--- src/rtl/btn_debounce_toggle_pkg.sv ---
`default_nettype none
// ============================================================================
// Module   : btn_pkg
// Purpose  : Shared state encoding and reset constants for the button
//            debouncer / direction toggler.
// Revision : 1.0 - initial release
// ============================================================================
package btn_pkg;

    typedef enum logic [1:0] {
        ST_IDLE         = 2'd0,
        ST_PRESS_WAIT   = 2'd1,
        ST_PRESSED      = 2'd2,
        ST_RELEASE_WAIT = 2'd3
    } state_t;

    localparam logic DEC_RESET_VAL = 1'b1;

endpackage : btn_pkg
`default_nettype wire

--- src/rtl/btn_debounce_toggle_if.sv ---
`default_nettype none
// ============================================================================
// Module   : btn_debounce_toggle_if
// Purpose  : Button pin in, direction level / press pulse / stable state out.
// Revision : 1.0 - initial release
// ============================================================================
interface btn_debounce_toggle_if;

    logic btn_in;
    logic dec;
    logic press;
    logic btn_stable;

    // Board / stimulus side: drives the pin, observes the conditioned outputs.
    modport master (
        output btn_in,
        input  dec,
        input  press,
        input  btn_stable
    );

    // Debouncer side.
    modport slave (
        input  btn_in,
        output dec,
        output press,
        output btn_stable
    );

endinterface : btn_debounce_toggle_if
`default_nettype wire

--- src/rtl/btn_debounce_toggle_sync_2ff.sv ---
`default_nettype none
// ============================================================================
// Module   : sync_2ff
// Purpose  : Two-flop single-bit synchroniser with a configurable reset level.
// Revision : 1.0 - initial release
// ============================================================================
module sync_2ff #(
    parameter bit RST_VAL = 1'b0
) (
    input  wire logic clk,
    input  wire logic rst_n,
    input  wire logic d,
    output logic      q
);

    logic r_meta;
    logic r_sync;

    always_ff @(posedge clk or negedge rst_n) begin
        if (!rst_n) begin
            r_meta <= RST_VAL;
            r_sync <= RST_VAL;
        end else begin
            r_meta <= d;
            r_sync <= r_meta;
        end
    end

    assign q = r_sync;

endmodule : sync_2ff
`default_nettype wire

--- src/rtl/btn_debounce_toggle.sv ---
`default_nettype none
// ============================================================================
// Module   : btn_debounce_toggle
// Purpose  : Debounces a raw push-button and toggles the counter direction
//            level on every accepted press. Optional macro AUTO_REPEAT_EN
//            adds periodic press pulses while the button is held.
// Revision : 1.0 - initial release
// ============================================================================
module btn_debounce_toggle
    import btn_pkg::*;
#(
    parameter int unsigned DEB_CNT_W      = 20,
    parameter bit          BTN_ACTIVE_LOW = 1'b1,
    parameter int unsigned REP_CNT_W      = 23
) (
    input  wire logic             clk,
    input  wire logic             rst_n,
    btn_debounce_toggle_if.slave  bus
);

    logic                 w_btn_sync;
    logic                 w_b;
    logic                 w_rep_fire;

    state_t               r_state;
    state_t               w_state_nxt;
    logic [DEB_CNT_W-1:0] r_cnt;
    logic [DEB_CNT_W-1:0] w_cnt_nxt;
    logic                 r_dec;
    logic                 w_dec_nxt;
    logic                 r_press;
    logic                 w_press_nxt;
    logic                 r_stable;
    logic                 w_stable_nxt;

    // Synchroniser idles at the released pin level so reset looks "not pressed".
    sync_2ff #(
        .RST_VAL (BTN_ACTIVE_LOW)
    ) u_sync (
        .clk   (clk),
        .rst_n (rst_n),
        .d     (bus.btn_in),
        .q     (w_btn_sync)
    );

    assign w_b = w_btn_sync ^ BTN_ACTIVE_LOW;

    always_ff @(posedge clk or negedge rst_n) begin
        if (!rst_n) begin
            r_state  <= ST_IDLE;
            r_cnt    <= '0;
            r_dec    <= DEC_RESET_VAL;
            r_press  <= 1'b0;
            r_stable <= 1'b0;
        end else begin
            r_state  <= w_state_nxt;
            r_cnt    <= w_cnt_nxt;
            r_dec    <= w_dec_nxt;
            r_press  <= w_press_nxt;
            r_stable <= w_stable_nxt;
        end
    end

    always_comb begin
        w_state_nxt  = r_state;
        w_cnt_nxt    = r_cnt;
        w_dec_nxt    = r_dec;
        w_press_nxt  = 1'b0;
        w_stable_nxt = r_stable;

        case (r_state)
            ST_IDLE: begin
                if (w_b) begin
                    w_state_nxt = ST_PRESS_WAIT;
                    w_cnt_nxt   = '0;
                end
            end
            ST_PRESS_WAIT: begin
                // Acceptance needs b still high on the all-ones cycle itself.
                if (!w_b) begin
                    w_state_nxt = ST_IDLE;
                    w_cnt_nxt   = '0;
                end else if (&r_cnt) begin
                    w_state_nxt  = ST_PRESSED;
                    w_cnt_nxt    = '0;
                    w_stable_nxt = 1'b1;
                    w_dec_nxt    = ~r_dec;
                    w_press_nxt  = 1'b1;
                end else begin
                    w_cnt_nxt = r_cnt + 1'b1;
                end
            end
            ST_PRESSED: begin
                if (!w_b) begin
                    w_state_nxt = ST_RELEASE_WAIT;
                    w_cnt_nxt   = '0;
                end else if (w_rep_fire) begin
                    w_press_nxt = 1'b1;
                end
            end
            ST_RELEASE_WAIT: begin
                if (w_b) begin
                    w_state_nxt = ST_PRESSED;
                    w_cnt_nxt   = '0;
                end else if (&r_cnt) begin
                    w_state_nxt  = ST_IDLE;
                    w_cnt_nxt    = '0;
                    w_stable_nxt = 1'b0;
                end else begin
                    w_cnt_nxt = r_cnt + 1'b1;
                end
            end
            default: begin
                w_state_nxt = ST_IDLE;
                w_cnt_nxt   = '0;
            end
        endcase
    end

`ifdef AUTO_REPEAT_EN
    logic [REP_CNT_W-1:0] r_rep_cnt;

    // Held at zero outside PRESSED, so every entry into PRESSED starts fresh.
    always_ff @(posedge clk or negedge rst_n) begin
        if (!rst_n) begin
            r_rep_cnt <= '0;
        end else if (r_state != ST_PRESSED) begin
            r_rep_cnt <= '0;
        end else begin
            r_rep_cnt <= r_rep_cnt + 1'b1;
        end
    end

    assign w_rep_fire = (r_state == ST_PRESSED) && (&r_rep_cnt);
`else
    // The repeat interval width has no effect when auto-repeat is absent.
    assign w_rep_fire = (REP_CNT_W == 0) ? 1'b0 : 1'b0;
`endif

    assign bus.dec        = r_dec;
    assign bus.press      = r_press;
    assign bus.btn_stable = r_stable;

endmodule : btn_debounce_toggle
`default_nettype wire

--- src/flat_wrapper.sv ---
// flat-port wrapper written by rule: the top's interface ports become plain ports
module btn_debounce_toggle_flat import btn_pkg::*;
#(
    parameter int unsigned DEB_CNT_W      = 20,
    parameter bit          BTN_ACTIVE_LOW = 1'b1,
    parameter int unsigned REP_CNT_W      = 23
)
  (clk, rst_n, bus_btn_in, bus_dec, bus_press, bus_btn_stable);
  btn_debounce_toggle_if bus_i ();
  input  wire logic clk;
  input  wire logic rst_n;
  input wire logic [$bits(bus_i.btn_in)-1:0] bus_btn_in;
  output wire logic [$bits(bus_i.dec)-1:0] bus_dec;
  output wire logic [$bits(bus_i.press)-1:0] bus_press;
  output wire logic [$bits(bus_i.btn_stable)-1:0] bus_btn_stable;
  assign bus_i.btn_in = bus_btn_in;
  assign bus_dec = bus_i.dec;
  assign bus_press = bus_i.press;
  assign bus_btn_stable = bus_i.btn_stable;
  btn_debounce_toggle #(.DEB_CNT_W(DEB_CNT_W), .BTN_ACTIVE_LOW(BTN_ACTIVE_LOW), .REP_CNT_W(REP_CNT_W)) u_core (.clk(clk), .rst_n(rst_n), .bus(bus_i));
endmodule
--- config.mk ---
export PLATFORM = asap7
export DESIGN_NAME = btn_debounce_toggle_flat
export DESIGN_NICKNAME = d
export VERILOG_FILES = /design/src/rtl/btn_debounce_toggle_pkg.sv /design/src/rtl/btn_debounce_toggle_if.sv /design/src/rtl/btn_debounce_toggle_sync_2ff.sv /design/src/rtl/btn_debounce_toggle.sv /design/src/flat_wrapper.sv
export SDC_FILE = /design/constraint.sdc
export NUM_CORES = 1
export LEC_CHECK = 0
export BUFFER_PORTS_ARGS = -buffer_cell BUFx2_ASAP7_75t_R
export CORE_MARGIN = 1.5
export CORE_UTILIZATION = 45
export CORNER = BC
export CTS_CLUSTER_DIAMETER = 8
export CTS_CLUSTER_SIZE = 8
export DETAILED_ROUTE_END_ITERATION = 10
export PLACE_DENSITY = 0.74
export SYNTH_ARGS = -nofsm -noshare
export SYNTH_HDL_FRONTEND = slang
export SYNTH_HIERARCHICAL = 1
export SYNTH_MINIMUM_KEEP_SIZE = 0
export SYNTH_SLANG_ARGS = --single-unit
export TNS_END_PERCENT = 20
--- constraint.sdc ---
# times in ps, capacitances in fF
create_clock -name clk -period 510 [get_ports clk]
set_input_delay 76.5 -clock clk [delete_from_list [all_inputs] [get_ports clk]]
set_output_delay 76.5 -clock clk [all_outputs]
set_load 0.5 [all_outputs]
==> results of run 1 <==
## path summary, 6_finish.rpt
check	startpoint	endpoint	slack, ps
worst max-delay path	u_core/r_cnt[0]	u_core/r_cnt[7]	260
worst min-delay path	bus_btn_in	u_core/u_sync/r_meta	35
worst min register to register	u_core/u_sync/r_meta	u_core/u_sync/q	36
min in group asynchronous	rst_n	u_core/r_cnt[2]	47
max in group asynchronous	rst_n	u_core/u_sync/r_meta	417
worst max register to register	u_core/r_cnt[0]	u_core/r_cnt[7]	260
## area by class of cell
class / count / area share (%)
flip-flops and latches: 27 / 44.0
well taps: 48 / 6.02
tie cells: 27 / 5.08
clock buffers: 4 / 1.25
inverters: 19 / 3.82
multi-input cells: 86 / 38.2
repair buffers: 5 / 1.57
## critical path, delay by kind of cell, from the launching register on
kind / cells / cell delay, ps
simple gates: 2 / 93
flops: 1 / 56
compound gates: 3 / 95
## power breakdown
part / switching (mW) / total [mW] / internal, mW
Clock: 0.0228 / 0.0334 / 0.0106
Sequential: 0.00120 / 0.0477 / 0.0465
Combinational: 0.00870 / 0.0124 / 0.00374
## cell families (layout without fill, tap and decap cells)
logic type                Yosys count  after routing  synth area share (%)
buffers and inverters              26             28                  8.66
other                               2             27                 0.416
DFF                                27             27                  48.6
xor gates and xnor gates            2              2                  1.52
AOI/OAI and AO/OA                  44             44                  22.5
and+or+nand+nor                    40             40                  18.2
## flip-flops by register name, indices dropped and copies added, names as in the netlist
register,count
u_core/u_sync/r_meta,1
u_core/r_cnt,20
u_core/bus.press,1
u_core/bus.btn_stable,1
u_core/r_state,2
u_core/u_sync/q,1
u_core/bus.dec,1
## stage by stage
step | hold slack (ps) | instances | setup WS (ps) | cell area, um^2
final | 34.7 | 216 | 260 | 23.3
after global routing | 31.7 | 216 | 253 | 23.3
after CTS | 33.6 | 216 | 263 | 23.3
after detailed placement | 35.2 | 212 | 265 | 23.0
after global placement | 34.8 | 212 | 270 | 23.0
after floorplan | 34.3 | 166 | 294 | 22.1
## layout by cell type, fill, tap and decap left out, drive strengths merged
cell type / n
AO21: 13
OAI21: 9
NAND2: 2
AO221: 1
OR5: 3
OR4: 5
AND3: 5
AOI21: 7
AO32: 3
DFFASRHQN: 27
TIEHI: 27
AND4: 1
OR3: 12
BUF: 9
AND2: 4
OR2: 2
OA21: 9
OAI22: 2
NOR3: 1
INV: 19
XNOR2: 2
NOR2: 5
## layer usage
metal	share of wire, %	global-route usage [%]	up-vias
M7	0	0	-
M6	0	0	0
M5	1.3	0.984	0
M4	6.1	1.36	7
M3	56	9.13	53
M2	36	8.79	755
M1	-	-	514
==> reports/results.ini, run 1 <==
[floorplanning]
core_area_um2 = 44.1
die-width_um = 9.84
die_area_um2 = 96.8
num_rows = 24
die_height_um = 9.84
start_util_pct = 47.7
io-pin-count = 6

[finish]
drive_above_1_share_pct = 20.2
footprint_of_the_multi_input_gates_um2 = 8.89
antenna-diode-count = 0
area_of_all_sequential_standard_cells_um2 = 10.2
nets = 172
num-fill-cells = 234
layout-area-overhead-vs-synth_pct = 10.5
final_util_pct = 52.7

[setup_path]
cp_cell_sequence = OR4x1, OR3x1, OAI21x1, OA21x2, OAI22x1
critical_path_arrival_ps = 284
path_class = flop to flop
critPathSlowestCell = DFFASRHQNx1
timing.critical_path.slowest_cell_delay_ps = 56
cp-end-kind = flop
required_ps = 544
cp-start-kind = flop
path_max_fanout = 14
worstRegToRegCells = 5

[clocking]
cts_inserted_buffers = 3
clk_pin_slew_worst_paths_ps = 31
cts.htree.levels = 1
clk_latency_ps = 37
postCtsSetupRepairBufs = 0
tritoncts = done
post_cts_resize_count = 0
max-clock-path-buffers = 2
clkSinkCount = 27
clockRootBuffer = BUFx2
cts-hold-fix-buffers = 0

[global_route]
number_of_global_route_vias_before_repair = 1243
grt_max_degree = 28
grt_overflow_total = 0
grt_first_pass_wirelength_um = 541
grt_util_all_layers_pct = 4.21

[sta]
min_period_ps = 250
finalSetupViolCount = 0
grt_setup_unrepaired = false
worst_case_headroom_to_the_max_slew_limit_pct = 71.0
finalHoldViolations = 0
tightestPinTransition_ps = 92.8
final_period_util_pct = 48.9
fin_tns_setup_ps = 0
fmaxAchievable_ghz = 4.01
maxSlewViolCount = 0
clock-skew-final_ps = 3.49

[drt]
drt-total-wl_um = 310
firstDrtPassIters = 2
post-route-drc-count = 0
initialDrtViolationCount = 7
route.vias.total = 1329
routed_wire_length_per_instance_um = 1.44
routed-wl-m3_um = 173
via_count_normalized_by_instance_count = 6.15
route.layer.m2.wl_um = 112
m4_length_um = 19
route.antenna.remaining_nets = 0

[yosys]
synth_commonest_cells = DFFASRHQNx1 (27), INVx1 (17), AO21x1 (11)
ys_seq_elements = 27
post-synth-top-area-fraction_pct = 48.6
async_reset_ff_share_pct = 100
ys_seq_area_share_pct = 48.6
post_synth_inst_count = 141
netlist.top_cell.by_area = DFFASRHQNx1
netlist_area_pre_place_um2 = 21.0
ys_flop_type = DFFASRHQNx1
yosys-top-cells-area = DFFASRHQNx1 (49%), OAI21x1 (5.0%), AO21x1 (4.6%), OA21x2 (4.4%), AOI21x1 (3.9%)
yosys_warnings = 34
mapped_avg_cell_area_um2 = 0.149
post-synth-top-count-cell = DFFASRHQNx1
synth.distinct_cells = 30

[placed_design]
dpl.hpwl_um = 231
place_congestion = 0.491
port_buffers = 5

[flow_run]
timing.max_cap.violations = 0

[worst_hold_path]
hp-class = primary input to flop
min_delay_path_depth = 1

[pwr]
power.total_mw = 0.0936
worst_vdd_ir_uv = 963
p_leak_nw = 9.62
powerDensity_mw_per_mm2 = 4020

[status]
result_of_the_run = complete, no violations

No activity file was read; power rests on OpenSTA's default activity.
==> inputs of run 2 (changes only) <==
PLACE_DENSITY = 0.77   (was 0.74)
clock period = 220 ps   (was 510 ps; I/O delays follow)
==> reports/results.ini, run 2 (synthesis gave the netlist of run 1 again) <==
[global_route]
grt_overflow_total = 0
grt_util_all_layers_pct = 4.34
grt_first_pass_wirelength_um = 577
number_of_global_route_vias_before_repair = 1370
grt_max_degree = 28

[clocking]
max-clock-path-buffers = 2
cts.htree.levels = 1
clk_pin_slew_worst_paths_ps = 35
clkSinkCount = 27
clockRootBuffer = BUFx2
cts_inserted_buffers = 3
tritoncts = done
clk_latency_ps = 39

[pwr]
p_leak_nw = 12.5
worst_vdd_ir_uv = 4110
powerDensity_mw_per_mm2 = 9950

[finish]
layout-area-overhead-vs-synth_pct = 19.5
drive_above_1_share_pct = 28.9
commonest_cells_after_routing_fill_and_taps_aside = DFFASRHQNx1 (27), TIEHIx1 (27), INVx1 (17), BUFx3 (17), AO21x1 (11)
stdcell_count = 235
max_reg_flops = 20
num-fill-cells = 226
nets = 191
antenna-diode-count = 0
biggestRegsByFlops = u_core/r_cnt: 20 flops, u_core/r_state: 2 flops
regMostFlops = u_core/r_cnt

[setup_path]
critPathSlowestCell = DFFASRHQNx1
path_max_fanout = 6
path_class = flop to flop
timing.critical_path.max_delay_family = simple AND/OR/NAND/NOR gates
worstPathBufferInverterCount = 1
ff2ff_setup_slack_ps = 6
cp-end-kind = flop
cp_cell_sequence = OR4x2, OR3x2, BUFx3, NOR3x1, AND3x1, XNOR2x2
timing.critical_path.slowest_cell_delay_ps = 48
required_ps = 247
cp-start-kind = flop
critical_path_arrival_ps = 241

[drt]
post-route-drc-count = 0
m4_length_um = 24
initialDrtViolationCount = 38
drt-total-wl_um = 340
via_count_normalized_by_instance_count = 6.17
route.antenna.remaining_nets = 0
firstDrtPassIters = 4
route.layer.m2.wl_um = 126
routed_wire_length_per_instance_um = 1.45
routed-wl-m3_um = 185
route.vias.total = 1449

[floorplanning]
core_area_um2 = 44.1
die_area_um2 = 96.8
start_util_pct = 47.7
io-pin-count = 6
die-width_um = 9.84
num_rows = 24
die_height_um = 9.84

[placed_design]
place_congestion = 0.482
port_buffers = 5
dpl.cell_count = 227
dp_worst_setup_slack_ps = 5.48
dpl.hpwl_um = 258

[sta]
setup_ws_ps = 6.18
finalSetupViolCount = 0
final_period_util_pct = 97.2
fin_tns_setup_ps = 0
maxSlewViolCount = 0
grt_setup_unrepaired = false
worst_case_headroom_to_the_max_slew_limit_pct = 72.3
min_period_ps = 214
finalHoldViolations = 0
tightestPinTransition_ps = 88.6
fmaxAchievable_ghz = 4.68
clock-skew-final_ps = 4.83

[flow_run]
timing.max_cap.violations = 0

[status]
result_of_the_run = complete, no violations

[worst_hold_path]
hp-class = primary input to flop

## run 2: cell count changes in the layout (fill, tap and decap cells not counted), sizes merged
cell,change
BUF,+19
## run 2: through the flow
step	hold slack, ps	cell area (um^2)	total power [mW]	utilization [%]
after floorplan	7.21	22.1	0.140	-
final	1.46	25.1	0.250	57.0
after CTS	1.82	24.9	0.247	56.4
after global placement	34.1	24.3	0.144	55.2
after detailed placement	34.2	24.3	0.145	55.2
after global routing	0.768	25.1	0.256	57.0
## run 2: layout make-up
cell class | count | area, um^2 | area share [%]
multi-input combinational | 86 | 8.91 | 35.4
sequential | 27 | 10.2 | 40.7
tie | 27 | 1.18 | 4.70
tap | 48 | 1.40 | 5.57
clock buffer | 4 | 0.452 | 1.80
timing repair buffer | 24 | 2.07 | 8.24
inverter | 19 | 0.889 | 3.54
## run 2: layer usage
layer  vias up  GRT usage [%]  share of wire (%)
M1         552              -                  -
M2         805           9.15                 37
M3          84           9.71                 54
M4           8          0.951                7.1
M5           0           1.03                1.2
M6           0              0                  0
M7           -              0                  0
## run 2: path summary, 6_finish.rpt
kind                                           start              endpoint  cells past startpoint
worst max-delay path                 u_core/r_cnt[7]        u_core/bus.dec                      6
worst min-delay path                      bus_btn_in  u_core/u_sync/r_meta                      2
worst min register to register  u_core/u_sync/r_meta       u_core/u_sync/q                      1
worst max register to register       u_core/r_cnt[7]        u_core/bus.dec                      6
max in group asynchronous                      rst_n  u_core/u_sync/r_meta                      1
min in group asynchronous                      rst_n      u_core/r_cnt[14]                      1
## run 2: power by group
part           switching, mW  internal (mW)  leakage (nW)
Sequential           0.00239          0.108          2.75
Combinational         0.0215         0.0118          9.37
Clock                 0.0568         0.0498         0.359
Total                 0.0807          0.169          12.5
## run 2: what timing repair did
action | in CTS | in global routing
endpoints found under the setup margin | 0 | 5
endpoints found under the hold margin | 1 | 0
hold buffers | 1 | 0
resized for setup | 0 | 1
setup buffers | 0 | 3
